$ cat config.mk
export PLATFORM = ihp-sg13g2
export DESIGN_NAME = seven_segment_scanner
export DESIGN_NICKNAME = d
export VERILOG_FILES = /design/src/rtl/seven_segment_scanner.sv
export SDC_FILE = /design/constraint.sdc
export NUM_CORES = 1
export LEC_CHECK = 0
export BUFFER_PORTS_ARGS = -buffer_cell sg13g2_buf_2
export CAP_MARGIN = 10
export CORE_UTILIZATION = 45
export DETAILED_ROUTE_END_ITERATION = 12
export PLACE_DENSITY = 0.79
export SYNTH_ARGS = -nofsm -noshare
export SYNTH_HDL_FRONTEND = slang
export SYNTH_SLANG_ARGS = --single-unit
$ cat constraint.sdc
create_clock -name clk -period 1.55 [get_ports clk]
set_clock_uncertainty 0.05 [all_clocks]
set_input_delay 0.155 -clock clk [delete_from_list [all_inputs] [get_ports clk]]
set_output_delay 0.155 -clock clk [all_outputs]
set_load 0.03 [all_outputs]
$ cat src/rtl/seven_segment_scanner.sv
// seven_segment_scanner: time-multiplexed 4-digit hex display scanner with
// frame-synchronous value loading and optional leading-zero blanking.
//
// Ports:
//   clk        system clock, all registers update on its rising edge
//   rst        asynchronous active-high reset
//   value      four hex digits to display, digit k = value[4k+3:4k]
//   load       single-cycle request to capture value
//   blank_lz   enables leading-zero blanking, sampled every cycle
//   nibble     hex code of the active digit (to the segment decoder)
//   an         active-low digit enables, an[k]=0 lights digit k
//   load_ack   one-cycle pulse when a captured value becomes displayed
//   frame_done one-cycle pulse after the digit-3 slot ends
module seven_segment_scanner #(
    parameter int CLK_DIV = 50000
) (
    input  logic        clk,
    input  logic        rst,
    input  logic [15:0] value,
    input  logic        load,
    input  logic        blank_lz,
    output logic [3:0]  nibble,
    output logic [3:0]  an,
    output logic        load_ack,
    output logic        frame_done
);
    if (CLK_DIV < 2 || CLK_DIV > 65535) begin : g_bad_div
        $error("CLK_DIV out of range 2..65535");
    end

    localparam logic [15:0] LAST = 16'(CLK_DIV - 1);

    logic [15:0] div_cnt;
    logic [15:0] disp;
    logic [15:0] pend;
    logic        pend_valid;
    logic [1:0]  idx;
    logic        tick;
    logic        wrap;
    logic        blank;
    logic [15:0] upper;
    logic [3:0]  nibble_d;
    logic [3:0]  an_d;

    // upper holds digits idx..3 in its low bits, so its low nibble is the
    // active digit and a zero value means every digit from idx up is zero.
    always_comb begin
        tick     = div_cnt == LAST;
        wrap     = tick && idx == 2'd3;
        upper    = disp >> {idx, 2'b00};
        blank    = blank_lz && idx != 2'd0 && upper == 16'h0000;
        nibble_d = blank ? 4'h0 : upper[3:0];
        an_d     = blank ? 4'b1111 : ~(4'b0001 << idx);
    end

    always_ff @(posedge clk or posedge rst) begin
        if (rst) begin
            div_cnt    <= '0;
            idx        <= '0;
            disp       <= '0;
            pend       <= '0;
            pend_valid <= 1'b0;
            nibble     <= 4'h0;
            an         <= 4'b1110;
            load_ack   <= 1'b0;
            frame_done <= 1'b0;
        end else begin
            div_cnt    <= tick ? 16'h0000 : div_cnt + 16'd1;
            idx        <= tick ? idx + 2'd1 : idx;
            nibble     <= nibble_d;
            an         <= an_d;
            frame_done <= wrap;
            load_ack   <= wrap && (load || pend_valid);
            // A load coinciding with the frame wrap goes straight to disp.
            if (wrap) begin
                disp       <= load ? value : (pend_valid ? pend : disp);
                pend_valid <= 1'b0;
            end else if (load) begin
                pend       <= value;
                pend_valid <= 1'b1;
            end
        end
    end
endmodule

==> results of run 1 <==
repair_timing:
item,4_1_cts,5_1_grt
setup endpoints to repair,2,26
endpoints found under the hold margin,30,0
setup buffers,0,1
hold buffers,16,0
resized for setup,0,0
pin swaps,1,1
power breakdown:
| group | switching (uW) | internal [uW] |
|---|---|---|
| Clock | 415 | 781 |
| Sequential | 12.5 | 2080 |
| Combinational | 57.6 | 79.7 |
| Total | 485 | 2940 |
logic make-up after synthesis:
family	after synthesis	synth area share, %
compound gates	21	4.24
mux	21	9.01
buf+inv	28	4.72
xor+xnor	15	4.26
flops	61	58.4
simple gates	111	19.4
flip-flops by register name, indices dropped and copies added (netlist names):
name / cells
disp: 16
idx: 2
nibble: 4
an: 4
load_ack: 1
pend: 16
pend_valid: 1
div_cnt: 16
frame_done: 1
synthesized netlist by cell type (4+ instances only):
| cell type | instances |
|---|---|
| nand3_1 | 34 |
| mux4_1 | 4 |
| a21oi_1 | 4 |
| a22oi_1 | 15 |
| xnor2_1 | 9 |
| nor2_1 | 16 |
| nand2_1 | 22 |
| dfrbpq_1 | 61 |
| nor3_1 | 4 |
| mux2_1 | 17 |
| xor2_1 | 6 |
| and2_1 | 17 |
| inv_1 | 14 |
| nand4_1 | 4 |
| buf_1 | 8 |
worst paths after layout:
kind / from / to / slack [ns] / depth (start not counted)
hold / removal: blank_lz / an[1] / 0.15 / 5
setup reg to reg: div_cnt[0] / pend[10] / 0.12 / 7
hold reg to reg: idx[0] / an[2] / 0.24 / 1
setup / recovery: div_cnt[0] / pend[10] / 0.12 / 7
max in group asynchronous: rst / div_cnt[0] / 0.90 / 4
min in group asynchronous: rst / div_cnt[6] / 0.18 / 2
layer usage:
metal | track usage, % | routed length (microns) | vias up | share of wire [%]
Metal1 | - | - | 1119 | -
Metal2 | 16.0 | 4410 | 932 | 54
Metal4 | 0.0465 | 346 | 2 | 4.2
Metal5 | 0 | 19 | - | 0.23
Metal3 | 9.40 | 3450 | 63 | 42
area by class of cell:
| type | count | area [sq um] |
|---|---|---|
| fillers | 565 | 4670 |
| flip-flops and latches | 61 | 2990 |
| multi-input cells | 168 | 1890 |
| repair buffers | 77 | 793 |
| clock buffers | 17 | 392 |
| inverters | 15 | 83.5 |
| clock inverters | 3 | 16.3 |
worst register-to-register path, delay by kind of cell (launching register included):
family        cells  stage delay, ns
buf+inv           2            0.27
flops             1            0.23
mux               1            0.19
simple gates      4            0.58
layout by cell type, fill, tap and decap left out, types with 16 or more instances in the layout:
cell	instances
dfrbpq_1	61
nand3_1	34
buf_2	31
buf_1	28
nand2_1	22
buf_8	18
inv_1	17
and2_1	17
mux2_1	17
nor2_1	16
dlygate4sd3_1	16
metrics by stage:
stage | cells | util (%) | setup slack, ns
finish | 341 | 56.9 | 0.119
global route | 341 | 56.9 | 0.0243
CTS | 340 | 56.8 | 0.00291
detailed placement | 304 | 50.6 | 0.0183
global placement | 304 | 50.6 | 0.0733
floorplan | 257 | - | 0.0667
==> results.py, run 1 <==
metrics = {
    "status": {
        "status": "finished, violations left",
        "violations": "fanout limit",
    },
    "final_layout": {
        "final_nets": 360,
        "area_delta_synth_final_pct": 20.4,
        "stdcell_area_sq_um": 6160,
        "drive_above_1_share_pct": 15.5,
        "n_antenna_cell": 0,
    },
    "placed_design": {
        "numPortBuffers": 29,
        "gp_congestion": 0.466,
        "place_hpwl_mm": 6.17,
        "place_area_sq_um": 5480,
    },
    "logic_synthesis": {
        "synth-seq-cells": 61,
        "synth.top_cell.area_share_pct": 58.4,
        "yosysWarnings": 1,
        "synth_top_area_cell": "dfrbpq_1",
        "syn_area_sq_um": 5120,
        "ys_types": 27,
        "synth_seq_area_share_pct": 58.4,
        "yosys-top-cells-area": "dfrbpq_1 58%, mux2_1 6.0%, nand3_1 6.0%",
        "netlist_instances": 257,
        "postSynthAreaPerCell_sq_um": 19.9,
        "yosys_most_used_dff": "dfrbpq_1",
        "synth_nets": 277,
    },
    "global_routing": {
        "grt_util_all_layers_pct": 6.18,
        "grt_pass1_wl_mm": 13.6,
        "grt_max_degree": 17,
        "grt_pass1_vias": 2192,
        "antenna_found_initial": 0,
        "globalRouteOverflowTotal": 0,
    },
    "sta": {
        "setup_violations": 0,
        "rsz0062_at_grt": "false",
        "tns_ns": 0,
        "whs_ns": 0.150,
        "finalCriticalPeriod_ns": 1.43,
        "max_freq_ghz": 0.699,
        "slew_violations": 0,
        "drv_fanout": 1,
        "tightest_slew_ns": 0.292,
        "final.period_utilization_pct": 92.3,
        "relSlewSlack_pct": 88.4,
        "finalHoldViolCount": 0,
    },
    "clock_tree": {
        "path_clk_slew_ns": 0.03,
        "cts_sinks": 61,
        "clock-root-buffer": "buf_4",
        "cts_buffers": 17,
        "cts.path.max_buffers": 2,
        "ctsHtreeMaxLevel": 4,
        "insertion_delay_ns": 0.33,
        "cts_tree": "done",
    },
    "detailed_routing": {
        "drcViolationCount": 0,
        "viasPerCell": 6.21,
        "drtIter0Drc": 209,
        "wl_mm": 8.23,
        "antenna_left": 0,
        "routedWlPerCell_microns": 24.1,
        "vias": 2116,
        "firstDrtPassIters": 4,
    },
    "die": {
        "start_util_pct": 47.3,
        "dieArea_sq_um": 20100,
        "taps": 0,
        "rows": 27,
        "core_area_sq_um": 10800,
        "io_pins": 30,
        "fp.dieH_microns": 142,
        "die_w_microns": 142,
    },
    "critical_path": {
        "path_cells": "nand4_1 > nor4_2 > nand4_1 > buf_2 > nand2_2 > buf_1 > mux2_1",
        "worstPathArrival_ns": 1.58,
        "crit_path_end_kind": "flip-flop",
        "critPathSlowestCell": "dfrbpq_1",
        "worstPathMaxFanout": 7,
        "required_ns": 1.70,
        "critical_path.top_delay_family": "simple AND/OR/NAND/NOR gates",
        "cpMostUsedCell": "nand4_1",
        "crit_buf_inv": 2,
        "crit_type": "reg -> reg",
        "slowest_delay_ns": 0.23,
        "cp-start-kind": "flip-flop",
    },
    "power_and_ir_drop": {
        "vdd_ir_drop_max_v": 0.00554,
        "p_per_area_nw_per_um2": 557,
        "power_uw": 3430,
        "p_leak_uw": 0.335,
    },
    "job": {
        "maxCapViolations": 0,
    },
    "min_path": {
        "hp-class": "in -> reg",
    },
}
No activity file was read; power rests on OpenSTA's default activity.
==> run 2, diff against run 1 <==
==> constraint.sdc (replaced) <==
create_clock -name clk -period 1.55 [get_ports clk]
set_clock_uncertainty 0.05 [all_clocks]
set_input_delay 0.0775 -clock clk [delete_from_list [all_inputs] [get_ports clk]]
set_output_delay 0.0775 -clock clk [all_outputs]
set_load 0.03 [all_outputs]
==> run 2 against run 1 <==
Effect of this change: the flow still finishes with violations (fanout limit); flip-flop and latch count unchanged; count of clock-buffer cells in the layout is the same; register-to-register slack hardly changed; hold slack got worse by 0.071 ns; combinational power about the same; critical path type unchanged; sequential power is essentially flat; maximum frequency rose by 1.0%.
==> results.py, run 2 (synthesized netlist as in run 1, its figures left out) <==
metrics = {
    "critical_path": {
        "worstPathMaxFanout": 7,
        "r2r_cells": 8,
        "crit_path_end_kind": "flip-flop",
        "worstPathArrival_ns": 1.56,
        "required_ns": 1.70,
        "regToRegStartpoint": "div_cnt[5]",
        "crit_type": "reg -> reg",
        "cp-start-kind": "flip-flop",
        "r2r-end": "disp[6]",
        "reg2reg_slack_ns": 0.13,
    },
    "global_routing": {
        "grt_max_degree": 17,
        "grt_pass1_vias": 2192,
        "globalRouteOverflowTotal": 0,
        "antenna_found_initial": 0,
        "grt_pass1_wl_mm": 14.0,
        "grt_util_all_layers_pct": 6.31,
    },
    "die": {
        "dieArea_sq_um": 20100,
        "start_util_pct": 47.3,
        "core_area_sq_um": 10800,
        "io_pins": 30,
        "rows": 27,
        "taps": 0,
        "fp.dieH_microns": 142,
        "die_w_microns": 142,
    },
    "min_path": {
        "min_to": "an[1]",
        "hp-class": "in -> reg",
        "min_path_cells": 5,
        "hold_start": "blank_lz",
    },
    "clock_tree": {
        "cts.path.max_buffers": 2,
        "cts_sinks": 61,
        "insertion_delay_ns": 0.33,
        "cts_buffers": 17,
        "cts_tree": "done",
        "ctsHtreeMaxLevel": 4,
        "clock-root-buffer": "buf_4",
        "path_clk_slew_ns": 0.03,
    },
    "detailed_routing": {
        "wl_metal4_microns": 340,
        "wl_metal3_mm": 3.44,
        "firstDrtPassIters": 4,
        "top_layer_used": "Metal4",
        "wl_metal2_mm": 4.81,
        "drtIter0Drc": 142,
        "wl_mm": 8.59,
        "vias": 2123,
        "drcViolationCount": 0,
        "viasPerCell": 6.28,
        "antenna_left": 0,
        "routedWlPerCell_microns": 25.4,
    },
    "power_and_ir_drop": {
        "clkPwrFrac_pct": 35.0,
        "power_frac_comb_pct": 4.0,
        "seqPwrFrac_pct": 61.1,
        "power_uw": 3430,
        "p_sw_share_pct": 14.3,
        "vdd_ir_drop_max_v": 0.00313,
        "p_per_area_nw_per_um2": 560,
        "p_sw_uw": 491,
        "p_int_uw": 2940,
        "p_leak_uw": 0.337,
    },
    "sta": {
        "tightest_slew_ns": 0.304,
        "rsz0062_at_grt": "false",
        "tns_ns": 0,
        "final.period_utilization_pct": 91.4,
        "timing.final.ws_setup_ns": 0.133,
        "finalCriticalPeriod_ns": 1.42,
        "drv_fanout": 1,
        "relSlewSlack_pct": 87.9,
        "max_freq_ghz": 0.706,
        "whs_ns": 0.0792,
        "slew_violations": 0,
        "setup_violations": 0,
        "finalHoldViolCount": 0,
    },
    "final_layout": {
        "final_nets": 357,
        "final_common_cell": "dfrbpq_1",
        "n_antenna_cell": 0,
        "n_fill_cell": 556,
        "drive_above_1_share_pct": 17.2,
        "final_cell_mix": "61 x dfrbpq_1, 37 x buf_2, 34 x nand3_1",
        "top_regs": "disp (16), div_cnt (16), pend (16)",
        "area_delta_synth_final_pct": 19.9,
    },
    "job": {
        "maxCapViolations": 0,
    },
    "status": {
        "violations": "fanout limit",
        "status": "finished, violations left",
    },
    "placed_design": {
        "place_hpwl_mm": 6.60,
        "dp_slack_ns": 0.0358,
        "gp_congestion": 0.466,
        "numPortBuffers": 29,
    },
}
[run 2: layout make-up]
class | instances | area [sq um] | share of cell area (%)
Multi-Input combinational cell | 168 | 1890 | 30.8
Sequential cell | 61 | 2990 | 48.7
Clock inverter | 3 | 16.3 | 0.266
Timing Repair Buffer | 74 | 766 | 12.5
Inverter | 15 | 83.5 | 1.36
Clock buffer | 17 | 392 | 6.39
[run 2: critical path: stages, from the launching register on]
cell and delay, ns:
dfrbpq_1 0.21, or4_1 0.22, nor4_2 0.14, nand4_1 0.13, buf_2 0.12, buf_1 0.13, buf_1 0.14, nand2_1 0.06
nand3_1 0.08
[run 2: worst max path at each step]
stage	start	to	slack, ns
global placement	div_cnt[1]	pend[14]	0.1
global route	div_cnt[0]	disp[6]	0.007
detailed placement	div_cnt[3]	pend[12]	0.04
floorplan	rst	an[0]	0.14
CTS	div_cnt[0]	pend[12]	0.02
finish	div_cnt[5]	disp[6]	0.13
[run 2: power groups by stage]
stage	Combinational [uW]	Sequential (uW)	Clock, uW
3_3_place_gp	107	2110	0
2_1_floorplan	68.3	2110	0
6_report	136	2100	1200
4_1_cts	137	2100	1220
3_5_place_dp	112	2110	0
5_1_grt	148	2100	1300
[run 2: layer usage]
metal | up-vias | global-route usage [%]
Metal1 | 1108 | -
Metal2 | 947 | 16.8
Metal3 | 68 | 9.31
Metal4 | 0 | 0
Metal5 | - | 0
[run 2: per-stage QoR]
step                util, %  instance area [sq um]  instances
floorplan                 -                   5120        257
global placement       50.3                   5450        301
detailed placement     50.3                   5450        301
CTS                    56.5                   6120        337
global route           56.6                   6130        338
finish                 56.6                   6130        338
[run 2: timing repair]
| item | in CTS | in global routing |
|---|---|---|
| resized for setup | 0 | 2 |
| endpoints found under the hold margin | 32 | 0 |
| hold buffers | 16 | 0 |
| setup buffers | 0 | 1 |
| endpoints found under the setup margin | 0 | 29 |
==> run 3, diff against run 2 <==
--- a/config.mk
+++ b/config.mk
@@ -5,11 +5,11 @@
 export SDC_FILE = /design/constraint.sdc
 export NUM_CORES = 1
 export LEC_CHECK = 0
-export BUFFER_PORTS_ARGS = -buffer_cell sg13g2_buf_2
 export CAP_MARGIN = 10
 export CORE_UTILIZATION = 45
 export DETAILED_ROUTE_END_ITERATION = 12
-export PLACE_DENSITY = 0.79
+export DONT_BUFFER_PORTS = 1
+export PLACE_DENSITY = 0.76
 export SYNTH_ARGS = -nofsm -noshare
 export SYNTH_HDL_FRONTEND = slang
 export SYNTH_SLANG_ARGS = --single-unit
==> constraint.sdc (replaced) <==
create_clock -name clk -period 1.55 [get_ports clk]
set_clock_uncertainty 0.05 [all_clocks]
set_input_delay 0.0775 -clock clk [delete_from_list [all_inputs] [get_ports clk]]
set_output_delay 0.0775 -clock clk [all_outputs]
set_load 0.005 [all_outputs]
==> run 3 against run 2 <==
Effect of this change: the flow still finishes with violations (fanout limit); critical path depth grew 1; largest power group unchanged; final cell count shrank 6.5%; cell area is 3.2% lower; flip-flop and latch count unchanged; total power is 0.22% lower; first-iteration DRC count down 35%; sequential power hardly changed; worst setup slack lost 0.045 ns; hold slack worse by 0.073 ns.
==> results.py, run 3 (synthesized netlist as in run 1, its figures left out) <==
metrics = {
    "global_routing": {
        "grt_util_all_layers_pct": 5.96,
        "grt_pass1_vias": 2103,
        "grt_pass1_wl_mm": 13.3,
        "antenna_found_initial": 0,
        "grt_max_degree": 18,
        "globalRouteOverflowTotal": 0,
    },
    "die": {
        "start_util_pct": 47.3,
        "die_w_microns": 142,
        "rows": 27,
        "taps": 0,
        "dieArea_sq_um": 20100,
        "core_area_sq_um": 10800,
        "io_pins": 30,
        "fp.dieH_microns": 142,
    },
    "power_and_ir_drop": {
        "vdd_ir_drop_max_v": 0.00612,
        "p_leak_uw": 0.347,
        "p_sw_share_pct": 14.4,
        "p_sw_uw": 493,
        "clkPwrFrac_pct": 35.3,
        "power_uw": 3430,
        "p_per_area_nw_per_um2": 577,
        "p_int_uw": 2930,
        "seqPwrFrac_pct": 61.2,
        "power_frac_comb_pct": 3.5,
    },
    "min_path": {
        "hp-class": "in -> reg",
        "hold_start": "blank_lz",
        "min_path_cells": 4,
        "min_to": "an[1]",
    },
    "detailed_routing": {
        "drtIter0Drc": 93,
        "drcViolationCount": 0,
        "viasPerCell": 6.36,
        "routedWlPerCell_microns": 26.0,
        "vias": 2011,
        "wl_mm": 8.21,
        "antenna_left": 0,
        "firstDrtPassIters": 4,
    },
    "placed_design": {
        "place_hpwl_mm": 6.21,
        "numPortBuffers": 0,
        "gp_congestion": 0.473,
    },
    "final_layout": {
        "regArea_sq_um": 2990,
        "final_nets": 335,
        "n_antenna_cell": 0,
        "multiInputGateArea_sq_um": 1890,
        "area_delta_synth_final_pct": 16.0,
        "final_common_cell": "dfrbpq_1",
        "final_cell_mix": "61 x dfrbpq_1, 34 x nand3_1, 25 x buf_1",
        "top_regs": "disp (16), div_cnt (16), pend (16)",
        "drive_above_1_share_pct": 8.86,
        "n_fill_cell": 564,
    },
    "sta": {
        "setup_violations": 0,
        "tns_ns": 0,
        "relSlewSlack_pct": 89.2,
        "rsz0062_at_grt": "false",
        "slew_violations": 0,
        "max_freq_ghz": 0.684,
        "drv_fanout": 1,
        "finalHoldViolCount": 0,
        "final.period_utilization_pct": 94.3,
        "tightest_slew_ns": 0.272,
        "finalCriticalPeriod_ns": 1.46,
    },
    "critical_path": {
        "slowest_delay_ns": 0.21,
        "critPathSlowestCell": "dfrbpq_1",
        "cpMostUsedCell": "buf_2",
        "regToRegStartpoint": "div_cnt[2]",
        "worstPathMaxFanout": 7,
        "path_cells": "nand4_1 > buf_2 > nor4_2 > nand4_1 > buf_2 > buf_1 > buf_2 > nand2_1 > nand3_1",
        "cp.depth": 9,
        "required_ns": 1.70,
        "reg2reg_slack_ns": 0.09,
        "crit_type": "reg -> reg",
        "crit_buf_inv": 4,
        "r2r-end": "disp[15]",
        "r2r_cells": 9,
        "critical_path.top_delay_family": "buffers and inverters",
        "cp-start-kind": "flip-flop",
        "crit_path_end_kind": "flip-flop",
        "worstPathArrival_ns": 1.61,
        "startpoint": "div_cnt[2]",
    },
    "clock_tree": {
        "cts_tree": "done",
        "insertion_delay_ns": 0.33,
        "ctsHtreeMaxLevel": 4,
        "path_clk_slew_ns": 0.03,
        "cts_sinks": 61,
        "cts.path.max_buffers": 2,
        "cts_buffers": 17,
        "clock-root-buffer": "buf_4",
    },
    "job": {
        "maxCapViolations": 0,
    },
    "status": {
        "status": "finished, violations left",
        "violations": "fanout limit",
    },
}
==> run 3: cell types whose count changed in the layout (fill, tap and decap cells not counted) <==
cell	delta
buf_2	-30
buf_1	+5
dlygate4sd3_1	+3
buf_4	+1
buf_8	-1
==> run 3: area by class of cell <==
class / count / share of cell area (%)
repair buffers: 52 / 9.60
clock buffers: 17 / 6.60
clock inverters: 3 / 0.275
multi-input cells: 168 / 31.8
inverters: 15 / 1.41
flip-flops and latches: 61 / 50.3
==> run 3: power by group through the flow <==
stage	logic (uW)	registers [uW]	clock network (uW)
final	120	2100	1210
after global routing	133	2100	1290
after CTS	120	2100	1230
after detailed placement	81.6	2110	0
after global placement	79.7	2110	0
after floorplan	68.3	2110	0
==> run 3: worst max-delay path by stage <==
stage                     endpoint  slack [ns]
after floorplan              an[0]        0.14
after global placement    disp[11]        0.11
after detailed placement  disp[15]        0.02
after CTS                 disp[15]        0.01
after global routing      disp[13]        0.01
final                     disp[15]        0.09
==> run 3: worst min-delay path: stages <==
cell and delay, ns:
nand2b_1 0.03, or4_1 0.08, nor4_1 0.06, a21oi_1 0.07
==> run 3: what timing repair did <==
item	4_1_cts	5_1_grt
hold endpoints to repair	33	0
endpoints found under the setup margin	0	24
hold buffers	19	0
resized for setup	0	3
setup buffers	0	1
==> run 3: stage by stage <==
stage               util (%)  setup slack, ns  hold slack [ns]  std cells  area, sq um
finish                  54.8           0.0879          0.00652        316         5940
global route            54.8           0.0121           0.0241        316         5940
CTS                     54.5           0.0100          0.00661        313         5900
floorplan                  -            0.144            0.154        257         5120
global placement        47.9            0.105            0.158        274         5190
detailed placement      47.9           0.0224            0.160        274         5190
==> run 3: layer usage <==
| metal | up-vias | wire (microns) | track usage [%] |
|---|---|---|---|
| Metal5 | - | 0 | 0 |
| Metal4 | 0 | 219 | 0.372 |
| Metal3 | 39 | 3320 | 8.62 |
| Metal2 | 911 | 4660 | 15.7 |
| Metal1 | 1061 | - | - |
